## src/rtl/note_panel_pkg.sv

```systemverilog
// Shared types and constants for the tuner note panel pixel generator:
// controller state encoding, panel colours and the box placement helper.
package note_panel_pkg;

  typedef enum logic [1:0] {
    IDLE = 2'd0,
    TUNE = 2'd1,
    PLAY = 2'd2
  } state_t;

  // Colours in 3-bit RGB order {r, g, b}; the top resizes them to RGB_W.
  localparam logic [2:0] BOX_C      = 3'b001;
  localparam logic [2:0] HILITE_C   = 3'b010;
  localparam logic [2:0] PLAY_C     = 3'b100;
  localparam logic [2:0] PLAY_ACT_C = 3'b110;

  // Left-edge x coordinate of note box k; evaluated at elaboration only.
  function automatic int box_left(input int k, input int x0, input int box_w, input int gap);
    return x0 + k * (box_w + gap);
  endfunction

endpackage

```

## src/rtl/note_panel_graph_if.sv

```systemverilog
// Pixel/tuner/play signal bundle between the video/tuner side (master)
// and the note panel generator (slave).
interface note_panel_graph_if #(
  parameter int N_NOTES = 8,
  parameter int COORD_W = 10,
  parameter int RGB_W   = 3
);
  import note_panel_pkg::*;

  localparam int IDX_W = $clog2(N_NOTES);

  logic               video_on;
  logic [COORD_W-1:0] pix_x;
  logic [COORD_W-1:0] pix_y;
  logic               frame_tick;
  logic               note_valid;
  logic [IDX_W-1:0]   note_idx;
  logic               play_req;
  logic               play_busy;
  logic [IDX_W-1:0]   play_note;
  logic               play_strobe;
  logic               graph_on;
  logic [RGB_W-1:0]   graph_rgb;

  modport master (
    output video_on, pix_x, pix_y, frame_tick, note_valid, note_idx, play_req,
    input  play_busy, play_note, play_strobe, graph_on, graph_rgb
  );

  modport slave (
    input  video_on, pix_x, pix_y, frame_tick, note_valid, note_idx, play_req,
    output play_busy, play_note, play_strobe, graph_on, graph_rgb
  );

endinterface

```

## src/rtl/note_box_hit.sv

```systemverilog
// Combinational inclusive rectangle test for one panel element.
module note_box_hit #(
  parameter int COORD_W = 10,
  parameter int X_L     = 0,
  parameter int X_R     = 0,
  parameter int Y_T     = 0,
  parameter int Y_B     = 0
) (
  input  logic [COORD_W-1:0] pix_x,
  input  logic [COORD_W-1:0] pix_y,
  output logic               hit
);

  localparam logic [COORD_W-1:0] XL = COORD_W'(X_L);
  localparam logic [COORD_W-1:0] XR = COORD_W'(X_R);
  localparam logic [COORD_W-1:0] YT = COORD_W'(Y_T);
  localparam logic [COORD_W-1:0] YB = COORD_W'(Y_B);

  // Pixel inside the rectangle, edges included.
  always_comb begin
    hit = (pix_x >= XL) && (pix_x <= XR) && (pix_y >= YT) && (pix_y <= YB);
  end

endmodule

```

## src/rtl/note_panel_graph.sv

```systemverilog
// Note panel pixel generator: a row of N_NOTES boxes plus a play button.
// Highlights the tuner's detected note (held HOLD_FRAMES frames) or steps
// through all notes during a play sequence (STEP_FRAMES frames per note).
// Optional feature macro: BLINK_EN -- the tuner highlight blinks every 8 frames.
module note_panel_graph
  import note_panel_pkg::*;
#(
  parameter int N_NOTES     = 8,
  parameter int COORD_W     = 10,
  parameter int RGB_W       = 3,
  parameter int X0          = 32,
  parameter int Y0          = 160,
  parameter int BOX_W       = 64,
  parameter int BOX_H       = 96,
  parameter int GAP         = 8,
  parameter int PLAY_X_L    = 280,
  parameter int PLAY_X_R    = 360,
  parameter int PLAY_Y_T    = 320,
  parameter int PLAY_Y_B    = 360,
  parameter int HOLD_FRAMES = 60,
  parameter int STEP_FRAMES = 30
) (
  input  logic             clk,
  input  logic             reset_n,
  note_panel_graph_if.slave bus
);

  localparam int IDX_W  = $clog2(N_NOTES);
  localparam int HOLD_W = $clog2(HOLD_FRAMES + 1);
  localparam int STEP_W = $clog2(STEP_FRAMES + 1);

  localparam logic [RGB_W-1:0] BOX_RGB      = RGB_W'(BOX_C);
  localparam logic [RGB_W-1:0] HILITE_RGB   = RGB_W'(HILITE_C);
  localparam logic [RGB_W-1:0] PLAY_RGB     = RGB_W'(PLAY_C);
  localparam logic [RGB_W-1:0] PLAY_ACT_RGB = RGB_W'(PLAY_ACT_C);

  state_t            state_reg, state_next;
  logic [IDX_W-1:0]  hi_idx_reg, hi_idx_next;
  logic [HOLD_W-1:0] hold_cnt_reg, hold_cnt_next;
  logic [STEP_W-1:0] step_cnt_reg, step_cnt_next;
  logic [IDX_W-1:0]  play_note_reg, play_note_next;
  logic              play_strobe_reg, play_strobe_next;
  logic              graph_on_reg, graph_on_next;
  logic [RGB_W-1:0]  graph_rgb_reg, graph_rgb_next;

  logic [N_NOTES-1:0] box_hit;
  logic               play_hit;
  logic               box_any;
  logic [IDX_W-1:0]   hit_idx;
  logic               note_ok;
  logic               hl_en;
  logic [IDX_W-1:0]   hl_idx;
  logic               hl_lit;

  // Out-of-range indices are only possible when N_NOTES is not a power of two.
  assign note_ok = bus.note_valid && ({1'b0, bus.note_idx} < (IDX_W + 1)'(N_NOTES));

  // One rectangle test per note box, placed at elaboration time.
  for (genvar gi = 0; gi < N_NOTES; gi++) begin : g_box
    note_box_hit #(
      .COORD_W(COORD_W),
      .X_L    (box_left(gi, X0, BOX_W, GAP)),
      .X_R    (box_left(gi, X0, BOX_W, GAP) + BOX_W - 1),
      .Y_T    (Y0),
      .Y_B    (Y0 + BOX_H - 1)
    ) u_hit (
      .pix_x(bus.pix_x),
      .pix_y(bus.pix_y),
      .hit  (box_hit[gi])
    );
  end

  note_box_hit #(
    .COORD_W(COORD_W),
    .X_L    (PLAY_X_L),
    .X_R    (PLAY_X_R),
    .Y_T    (PLAY_Y_T),
    .Y_B    (PLAY_Y_B)
  ) u_play_hit (
    .pix_x(bus.pix_x),
    .pix_y(bus.pix_y),
    .hit  (play_hit)
  );

  // Priority-encode box hits; the lowest index wins (boxes never overlap anyway).
  always_comb begin
    hit_idx = '0;
    box_any = |box_hit;
    for (int i = N_NOTES - 1; i >= 0; i--) begin
      if (box_hit[i]) hit_idx = IDX_W'(i);
    end
  end

  // Controller next-state: play_req beats note_valid; ticks only count when no play_req.
  always_comb begin
    state_next       = state_reg;
    hi_idx_next      = hi_idx_reg;
    hold_cnt_next    = hold_cnt_reg;
    step_cnt_next    = step_cnt_reg;
    play_note_next   = play_note_reg;
    play_strobe_next = 1'b0;
    case (state_reg)
      IDLE, TUNE: begin
        if (bus.play_req) begin
          state_next       = PLAY;
          play_note_next   = '0;
          step_cnt_next    = '0;
          play_strobe_next = 1'b1;
        end else if (note_ok) begin
          state_next    = TUNE;
          hi_idx_next   = bus.note_idx;
          hold_cnt_next = '0;
        end else if (state_reg == TUNE && bus.frame_tick) begin
          if (hold_cnt_reg == HOLD_W'(HOLD_FRAMES - 1)) begin
            state_next    = IDLE;
            hold_cnt_next = '0;
          end else begin
            hold_cnt_next = hold_cnt_reg + HOLD_W'(1);
          end
        end
      end
      PLAY: begin
        if (bus.frame_tick) begin
          if (step_cnt_reg == STEP_W'(STEP_FRAMES - 1)) begin
            step_cnt_next = '0;
            if (play_note_reg == IDX_W'(N_NOTES - 1)) begin
              state_next = IDLE;
            end else begin
              play_note_next   = play_note_reg + IDX_W'(1);
              play_strobe_next = 1'b1;
            end
          end else begin
            step_cnt_next = step_cnt_reg + STEP_W'(1);
          end
        end
      end
      default: state_next = IDLE;
    endcase
  end

  // Controller state registers.
  always_ff @(posedge clk) begin
    if (!reset_n) begin
      state_reg       <= IDLE;
      hi_idx_reg      <= '0;
      hold_cnt_reg    <= '0;
      step_cnt_reg    <= '0;
      play_note_reg   <= '0;
      play_strobe_reg <= 1'b0;
    end else begin
      state_reg       <= state_next;
      hi_idx_reg      <= hi_idx_next;
      hold_cnt_reg    <= hold_cnt_next;
      step_cnt_reg    <= step_cnt_next;
      play_note_reg   <= play_note_next;
      play_strobe_reg <= play_strobe_next;
    end
  end

`ifdef BLINK_EN
  logic [2:0] blink_cnt_reg, blink_cnt_next;
  logic       blink_off_reg, blink_off_next;

  // Blink phase: restart lit on entry to TUNE, flip every 8 counted frames.
  always_comb begin
    blink_cnt_next = blink_cnt_reg;
    blink_off_next = blink_off_reg;
    if (state_reg == IDLE && state_next == TUNE) begin
      blink_cnt_next = '0;
      blink_off_next = 1'b0;
    end else if (state_reg == TUNE && bus.frame_tick && !bus.play_req) begin
      blink_cnt_next = blink_cnt_reg + 3'd1;
      if (blink_cnt_reg == 3'd7) blink_off_next = ~blink_off_reg;
    end
  end

  // Blink counter registers.
  always_ff @(posedge clk) begin
    if (!reset_n) begin
      blink_cnt_reg <= '0;
      blink_off_reg <= 1'b0;
    end else begin
      blink_cnt_reg <= blink_cnt_next;
      blink_off_reg <= blink_off_next;
    end
  end

  assign hl_lit = (state_reg == PLAY) || !blink_off_reg;
`else
  assign hl_lit = 1'b1;
`endif

  assign hl_en  = (state_reg != IDLE);
  assign hl_idx = (state_reg == PLAY) ? play_note_reg : hi_idx_reg;

  // Pixel colour: boxes above play button; highlight only on the active note.
  always_comb begin
    graph_on_next  = 1'b0;
    graph_rgb_next = '0;
    if (bus.video_on) begin
      if (box_any) begin
        graph_on_next  = 1'b1;
        graph_rgb_next = (hl_en && hl_lit && hit_idx == hl_idx) ? HILITE_RGB : BOX_RGB;
      end else if (play_hit) begin
        graph_on_next  = 1'b1;
        graph_rgb_next = (state_reg == PLAY) ? PLAY_ACT_RGB : PLAY_RGB;
      end
    end
  end

  // Single pipeline stage on the pixel outputs.
  always_ff @(posedge clk) begin
    if (!reset_n) begin
      graph_on_reg  <= 1'b0;
      graph_rgb_reg <= '0;
    end else begin
      graph_on_reg  <= graph_on_next;
      graph_rgb_reg <= graph_rgb_next;
    end
  end

  assign bus.play_busy   = (state_reg == PLAY);
  assign bus.play_note   = play_note_reg;
  assign bus.play_strobe = play_strobe_reg;
  assign bus.graph_on    = graph_on_reg;
  assign bus.graph_rgb   = graph_rgb_reg;

endmodule
```

## src/flat_wrapper.sv

```systemverilog
// flat-port wrapper written by rule: the top's interface ports become plain ports
module note_panel_graph_flat import note_panel_pkg::*;
#(
  parameter int N_NOTES     = 8,
  parameter int COORD_W     = 10,
  parameter int RGB_W       = 3,
  parameter int X0          = 32,
  parameter int Y0          = 160,
  parameter int BOX_W       = 64,
  parameter int BOX_H       = 96,
  parameter int GAP         = 8,
  parameter int PLAY_X_L    = 280,
  parameter int PLAY_X_R    = 360,
  parameter int PLAY_Y_T    = 320,
  parameter int PLAY_Y_B    = 360,
  parameter int HOLD_FRAMES = 60,
  parameter int STEP_FRAMES = 30
)
  (clk, reset_n, bus_video_on, bus_pix_x, bus_pix_y, bus_frame_tick, bus_note_valid, bus_note_idx, bus_play_req, bus_play_busy, bus_play_note, bus_play_strobe, bus_graph_on, bus_graph_rgb);
  note_panel_graph_if #(.N_NOTES(N_NOTES), .COORD_W(COORD_W), .RGB_W(RGB_W)) bus_i ();
  input  logic clk;
  input  logic reset_n;
  input wire logic [$bits(bus_i.video_on)-1:0] bus_video_on;
  input wire logic [$bits(bus_i.pix_x)-1:0] bus_pix_x;
  input wire logic [$bits(bus_i.pix_y)-1:0] bus_pix_y;
  input wire logic [$bits(bus_i.frame_tick)-1:0] bus_frame_tick;
  input wire logic [$bits(bus_i.note_valid)-1:0] bus_note_valid;
  input wire logic [$bits(bus_i.note_idx)-1:0] bus_note_idx;
  input wire logic [$bits(bus_i.play_req)-1:0] bus_play_req;
  output wire logic [$bits(bus_i.play_busy)-1:0] bus_play_busy;
  output wire logic [$bits(bus_i.play_note)-1:0] bus_play_note;
  output wire logic [$bits(bus_i.play_strobe)-1:0] bus_play_strobe;
  output wire logic [$bits(bus_i.graph_on)-1:0] bus_graph_on;
  output wire logic [$bits(bus_i.graph_rgb)-1:0] bus_graph_rgb;
  assign bus_i.video_on = bus_video_on;
  assign bus_i.pix_x = bus_pix_x;
  assign bus_i.pix_y = bus_pix_y;
  assign bus_i.frame_tick = bus_frame_tick;
  assign bus_i.note_valid = bus_note_valid;
  assign bus_i.note_idx = bus_note_idx;
  assign bus_i.play_req = bus_play_req;
  assign bus_play_busy = bus_i.play_busy;
  assign bus_play_note = bus_i.play_note;
  assign bus_play_strobe = bus_i.play_strobe;
  assign bus_graph_on = bus_i.graph_on;
  assign bus_graph_rgb = bus_i.graph_rgb;
  note_panel_graph #(.N_NOTES(N_NOTES), .COORD_W(COORD_W), .RGB_W(RGB_W), .X0(X0), .Y0(Y0), .BOX_W(BOX_W), .BOX_H(BOX_H), .GAP(GAP), .PLAY_X_L(PLAY_X_L), .PLAY_X_R(PLAY_X_R), .PLAY_Y_T(PLAY_Y_T), .PLAY_Y_B(PLAY_Y_B), .HOLD_FRAMES(HOLD_FRAMES), .STEP_FRAMES(STEP_FRAMES)) u_core (.clk(clk), .reset_n(reset_n), .bus(bus_i));
endmodule
```

## config.mk

```make
export PLATFORM = asap7
export DESIGN_NAME = note_panel_graph_flat
export DESIGN_NICKNAME = d
export VERILOG_FILES = /design/src/rtl/note_panel_pkg.sv /design/src/rtl/note_panel_graph_if.sv /design/src/rtl/note_box_hit.sv /design/src/rtl/note_panel_graph.sv /design/src/flat_wrapper.sv
export SDC_FILE = /design/constraint.sdc
export NUM_CORES = 1
export LEC_CHECK = 0
export BUFFER_PORTS_ARGS = -buffer_cell BUFx4_ASAP7_75t_R
export CORE_MARGIN = 1
export CORE_UTILIZATION = 56
export CORNER = BC
export CTS_CLUSTER_SIZE = 16
export DETAILED_ROUTE_END_ITERATION = 12
export GPL_TIMING_DRIVEN = 0
export PLACE_DENSITY = 0.89
export SYNTH_ARGS = -nofsm -noshare
export SYNTH_HDL_FRONTEND = slang
export SYNTH_HIERARCHICAL = 1
export SYNTH_MINIMUM_KEEP_SIZE = 0
export SYNTH_SLANG_ARGS = --single-unit
```

## constraint.sdc

```tcl
# times in ps, capacitances in fF
create_clock -name clk -period 320 [get_ports clk]
set_clock_uncertainty 10 [all_clocks]
set_input_delay 32 -clock clk [delete_from_list [all_inputs] [get_ports clk]]
set_output_delay 32 -clock clk [all_outputs]
set_load 2 [all_outputs]
```

==> results.sh, run 1 <==
export IMPL_slew_violations=0
export IMPL_avgViaCountPerCell=6.89
export IMPL_fmax_mhz=4580
export IMPL_ys_types=36
export IMPL_instances_no_fill=322
export IMPL_cp_slowest_cell="OR4x1"
export IMPL_num_rows=25
export IMPL_syn_inst=230
export IMPL_ant_nets=0
export IMPL_slowest_delay_ps=29
export IMPL_die_w_um=9.02
export IMPL_netSwitchingFraction_pct=32.3
export IMPL_path_buf_inv=1
export IMPL_cpLargestDelayFamily="simple AND/OR/NAND/NOR gates"
export IMPL_status="completed"
export IMPL_fin_nets=302
export IMPL_finalWirelength_um=526
export IMPL_worstMarginPinSlew_ps=43.3
export IMPL_path_clk_slew_ps=31
export IMPL_die_y_um=9.02
export IMPL_synth_fp_nets=259
export IMPL_grt_pass1_wl_um=872
export IMPL_grt_max_degree=15
export IMPL_dp_slack_ps=58.7
export IMPL_comb_power_share_pct=31.5
export IMPL_clock_sinks=24
export IMPL_setup_viol=0
export IMPL_criticalPathCategory="input port to register"
export IMPL_synth_top_area_share_pct=25.4
export IMPL_wl_m4_um=50
export IMPL_drc=0
export IMPL_multi_input_area_sq_um=18.3
export IMPL_regArea_sq_um=7.00
export IMPL_grt_pass1_vias=2156
export IMPL_cap_violations=0
export IMPL_fin_crit_sh_pct=68.3
export IMPL_num_antenna_cells=0
export IMPL_endpoint_kind="register"
export IMPL_coreArea_sq_um=47.0
export IMPL_vias=2218
export IMPL_cp_max_fo=10
export IMPL_peakVddDrop_mv=2.21
export IMPL_fin_setup_tns_ps=0
export IMPL_m2_length_um=186
export IMPL_io_pins=38
export IMPL_numCtsBuffers=3
export IMPL_drive_above_1_share_pct=36.0
export IMPL_ys_seq_elements=24
export IMPL_area_delta_synth_final_pct=20.3
export IMPL_slew_headroom_pct=86.5
export IMPL_power_switching_mw=0.0807
export IMPL_p_int_mw=0.169
export IMPL_first_pass_iters=3
export IMPL_largest_reg_flops=6
export IMPL_synth_flop_cell="DFFHQNx1"
export IMPL_min_period_ps=219
export IMPL_dpl_hpwl_um=411
export IMPL_power_density_nw_per_um2=7540
export IMPL_portBuffers=37
export IMPL_arrival_ps=238
export IMPL_syn_area_per_cell_sq_um=0.120
export IMPL_finalPower_mw=0.250
export IMPL_syn_area_sq_um=27.6
export IMPL_globalRouteOverflowTotal=0
export IMPL_ys_async_sr_fraction_pct=0
export IMPL_yosys_warnings=42
export IMPL_dr_wl_m3_um=270
export IMPL_ys_seq_area_share_pct=25.4
export IMPL_setup_slack_ps=101
export IMPL_h_tree_depth=1
export IMPL_p_leak_nw=20.8
export IMPL_die_area_sq_um=81.3
export IMPL_cts_buffer_depth=2
export IMPL_track_usage_pct=8.23
export IMPL_hold_violations=0
export IMPL_insertion_delay_ps=37
export IMPL_synth_top_area_cell="DFFHQNx1"
export IMPL_gp_congestion=0.530
export IMPL_start_kind="input port"
export IMPL_hp_class="input port to register"
export IMPL_first_iter_violations=33
export IMPL_p_clk_share_pct=20.5
export IMPL_cts_root_buf="BUFx2"
export IMPL_synth_area_leaders="DFFHQNx1 (25%), NOR2x1 (7.3%), INVx1 (6.3%)"
export IMPL_rsz0062_at_grt="no"
export IMPL_pwr_share_seq_pct=48.0
export IMPL_cts_tree="built"
export IMPL_start_util_pct=58.6
export IMPL_route_detailed_wl_per_inst_um=1.63
export IMPL_fill_cells=251
export IMPL_crit_chain="BUFx4, OR3x1, XOR2x1, AND5x1, OR4x1, AND3x1, XNOR2x2, OA22x2, OA31x2"
export IMPL_cp_required_ps=339
export IMPL_placed_cells=317
==> cells in the final DEF, fill, tap and decap left out, drive strengths merged, types with 9 or more instances in the layout <==
cell and count:
INV 44, OR3 11, AND2 9, BUF 44
NAND2 11, DFFHQN 24, AOI21 9, NOR2 23
XNOR2 11, OA211 11, AND3 10
==> per-layer routing <==
layer	vias up	global-route usage, %	part of all wire, %
M7	-	0	0
M6	0	0	0
M5	0	2.24	3.8
M4	24	2.81	9.5
M3	127	18.2	51
M2	1177	16.4	35
M1	890	-	-
==> layout make-up <==
class / instances / share of cell area [%]
multi-input combinational: 160 / 55.2
sequential: 24 / 21.1
timing repair buffer: 38 / 11.6
inverter: 43 / 5.80
tap: 50 / 4.40
buffer: 3 / 1.01
clock buffer: 3 / 0.659
clock inverter: 1 / 0.220
==> power groups by stage <==
stage | sequential, mW | clock [mW] | combinational, mW
2_1_floorplan | 0.124 | 0 | 0.0491
3_3_place_gp | 0.124 | 0 | 0.0771
3_5_place_dp | 0.124 | 0 | 0.0780
4_1_cts | 0.120 | 0.0516 | 0.0782
5_1_grt | 0.120 | 0.0541 | 0.0814
6_report | 0.120 | 0.0513 | 0.0788
==> repair_timing <==
| item | in CTS | in global routing |
|---|---|---|
| hold endpoints to repair | 0 | 1 |
| hold buffers | 0 | 1 |
| setup buffers | 0 | 0 |
| resized for setup | 0 | 0 |
==> Yosys cell counts (2+ instances only) <==
cell      instances
INVx1            40
DFFHQNx1         24
NOR2x1           23
OA211x2          11
OR3x1            11
AND3x1           10
AND2x2            9
AOI21x1           9
XNOR2x2           9
AND4x1            8
NAND2x1           8
OR4x1             7
AND5x1            5
OR2x2             5
OR5x1             5
AO21x1            4
AOI211x1          4
OAI21x1           4
INVx2             3
NAND2x2           3
NAND3x1           3
OA21x2            3
OA22x2            3
AND5x2            2
AO32x1            2
OA31x2            2
OAI22x1           2
XNOR2x1           2
XOR2x1            2
==> metrics by stage <==
step	utilization (%)	cell area (sq um)	hold slack, ps
final	70.5	33.2	3.33
after global routing	70.5	33.2	2.96
after CTS	70.4	33.1	0.263
after detailed placement	69.8	32.8	34.4
after global placement	69.8	32.8	34.3
after floorplan	-	27.6	22.5
==> worst reg2reg max path, stage by stage, from the launching register on <==
cell      delay (ps)
DFFHQNx1          44
BUFx6f            18
INVx2             11
NAND2x2           14
INVx2             14
AO32x1            32
NAND3x1           22
AND4x1            24
==> worst paths after layout <==
kind                                 from                 endpoint  slack [ps]  cells after the start
hold reg to reg   u_core/bus.play_note[2]  u_core/bus.play_note[2]          36                      1
setup / recovery             bus_pix_x[5]  u_core/bus.graph_rgb[0]         101                      9
setup reg to reg      u_core/state_reg[1]  u_core/bus.play_note[1]         126                      7
hold / removal                    reset_n  u_core/bus.graph_rgb[2]           3                      2
==> kinds of logic (layout without fill, tap and decap cells) <==
kind of cell,count (synthesis),after routing,synth area share (%)
buffers and inverters,46,88,8.20
AND/OR/NAND/NOR,99,99,36.2
flip-flops,24,24,25.4
XOR/XNOR,13,13,7.77
AO/OA/AOI/OAI,48,48,22.5
Power figures use the tool's default switching activity.
==> run 2, diff against run 1 <==
clock period = 210 ps   (was 320 ps; I/O delays follow)
==> run 2 against run 1 <==
Routed wire length down 6.3%. Critical path depth unchanged. First-iteration DRC count down 27%. Die area unchanged. Sequential share of layout area down 0.43 points.
==> results.sh, run 2 (same netlist as run 1, synthesis figures left out) <==
export IMPL_status="completed"
export IMPL_p_leak_nw=21.2
export IMPL_min_path_cells=3
export IMPL_num_antenna_cells=0
export IMPL_cts_resized=0
export IMPL_reg2reg_slack_ps=14
export IMPL_cts_buffer_depth=2
export IMPL_fin_nets=309
export IMPL_path_clk_slew_ps=31
export IMPL_comb_power_share_pct=31.9
export IMPL_dpl_hpwl_um=394
export IMPL_finalWirelength_um=493
export IMPL_num_rows=25
export IMPL_cp_max_fo=10
export IMPL_ant_nets=0
export IMPL_h_tree_depth=1
export IMPL_fin_setup_tns_ps=0
export IMPL_peakVddDrop_mv=2.94
export IMPL_timing_rr_start="u_core/state_reg[1]"
export IMPL_rsz0062_at_grt="no"
export IMPL_p_clk_share_pct=20.4
export IMPL_dp_slack_ps=-35.0
export IMPL_power_density_nw_per_um2=11300
export IMPL_hold_start="bus_frame_tick"
export IMPL_die_y_um=9.02
export IMPL_first_iter_violations=24
export IMPL_final_cell_mix="INVx1 (40), BUFx4 (37), DFFHQNx1 (24)"
export IMPL_cap_violations=0
export IMPL_reg2reg_depth=7
export IMPL_setup_slack_ps=7.96
export IMPL_arrival_ps=221
export IMPL_hold_end="u_core/state_reg[0]"
export IMPL_holdBufCountCts=8
export IMPL_largest_reg_flops=6
export IMPL_grt_pass1_vias=2155
export IMPL_die_area_sq_um=81.3
export IMPL_slew_violations=0
export IMPL_first_pass_iters=4
export IMPL_grt_max_degree=15
export IMPL_criticalPathCategory="input port to register"
export IMPL_setup_viol=0
export IMPL_fin_crit_sh_pct=96.2
export IMPL_start_kind="input port"
export IMPL_worst_path_stages=9
export IMPL_final_common_cell="INVx1"
export IMPL_cp_slowest_cell="OR4x1"
export IMPL_p_int_mw=0.260
export IMPL_start_util_pct=58.6
export IMPL_die_w_um=9.02
export IMPL_portBuffers=37
export IMPL_slowest_delay_ps=30
export IMPL_min_period_ps=202
export IMPL_path_buf_inv=1
export IMPL_netSwitchingFraction_pct=32.0
export IMPL_gp_congestion=0.533
export IMPL_cpLargestDelayFamily="simple AND/OR/NAND/NOR gates"
export IMPL_globalRouteOverflowTotal=0
export IMPL_hp_class="input port to register"
export IMPL_final_util_pct=72.0
export IMPL_slew_headroom_pct=86.3
export IMPL_power_switching_mw=0.123
export IMPL_wl_m4_um=37
export IMPL_io_pins=38
export IMPL_pwr_share_seq_pct=47.8
export IMPL_hold_violations=0
export IMPL_area_delta_synth_final_pct=22.8
export IMPL_coreArea_sq_um=47.0
export IMPL_fmax_mhz=4950
export IMPL_drc=0
export IMPL_clock_sinks=24
export IMPL_m2_length_um=173
export IMPL_avgViaCountPerCell=6.53
export IMPL_whs_ps=5.80
export IMPL_crit_chain="BUFx4, OR3x1, XOR2x1, AND5x2, OR4x1, AND3x1, XNOR2x2, OA22x2, OA31x2"
export IMPL_vias=2148
export IMPL_timing_rr_end="u_core/bus.play_note[1]"
export IMPL_endpoint_kind="register"
export IMPL_drive_above_1_share_pct=38.0
export IMPL_route_detailed_wl_per_inst_um=1.50
export IMPL_numCtsBuffers=3
export IMPL_insertion_delay_ps=37
export IMPL_dr_wl_m3_um=263
export IMPL_cp_required_ps=229
export IMPL_cts_root_buf="BUFx2"
export IMPL_finalPower_mw=0.382
export IMPL_postCtsSetupBuffers=0
export IMPL_track_usage_pct=8.18
export IMPL_grt_pass1_wl_um=867
export IMPL_cts_tree="built"
export IMPL_worstMarginPinSlew_ps=43.8
[run 2: cell count changes in the layout (fill, tap and decap cells not counted)]
cell / previous run / this run
AND5x1: 5 / 4
AND5x2: 2 / 3
BUFx2: 5 / 12
[run 2: layout make-up]
type / instances / area [sq um]
timing repair buffer: 45 / 4.36
multi-input combinational: 160 / 18.5
buffer: 3 / 0.335
clock inverter: 1 / 0.0729
sequential: 24 / 7.00
inverter: 43 / 1.92
clock buffer: 3 / 0.219
tap: 50 / 1.46
fill: 240 / 13.2
[run 2: worst reg2reg max path, stage by stage (launching register included)]
cell      delay [ps]
DFFHQNx1          43
BUFx6f            18
INVx2             11
NAND2x2           14
INVx2             14
AO32x1            33
NAND3x1           21
AND4x1            24
[run 2: worst max-delay path by stage]
stage                       from                      end  slack (ps)
floorplan           bus_pix_x[4]  u_core/bus.graph_rgb[0]        -0.3
global placement    bus_pix_x[5]  u_core/bus.graph_rgb[0]         -35
global route        bus_pix_x[5]  u_core/bus.graph_rgb[0]           5
CTS                 bus_pix_x[5]  u_core/bus.graph_rgb[0]           9
detailed placement  bus_pix_x[5]  u_core/bus.graph_rgb[0]         -35
finish              bus_pix_x[5]  u_core/bus.graph_rgb[0]           8
[run 2: per-stage QoR]
stage / area [sq um] / cells
4_1_cts: 33.9 / 329
6_report: 33.9 / 329
5_1_grt: 33.9 / 329
2_1_floorplan: 27.7 / 230
3_5_place_dp: 33.0 / 317
3_3_place_gp: 33.0 / 317
[run 2: metal layers]
layer | GRT usage, % | part of all wire [%]
M7 | 0 | 0
M2 | 16.2 | 35
M4 | 1.98 | 7.5
M3 | 18.0 | 53
M5 | 3.27 | 3.7
M6 | 0 | 0
[run 2: power groups by stage]
stage	registers, mW	logic (mW)	clock network [mW]
3_5_place_dp	0.189	0.119	0
3_3_place_gp	0.189	0.118	0
2_1_floorplan	0.189	0.0751	0
4_1_cts	0.183	0.122	0.0780
5_1_grt	0.183	0.127	0.0829
6_report	0.183	0.122	0.0779
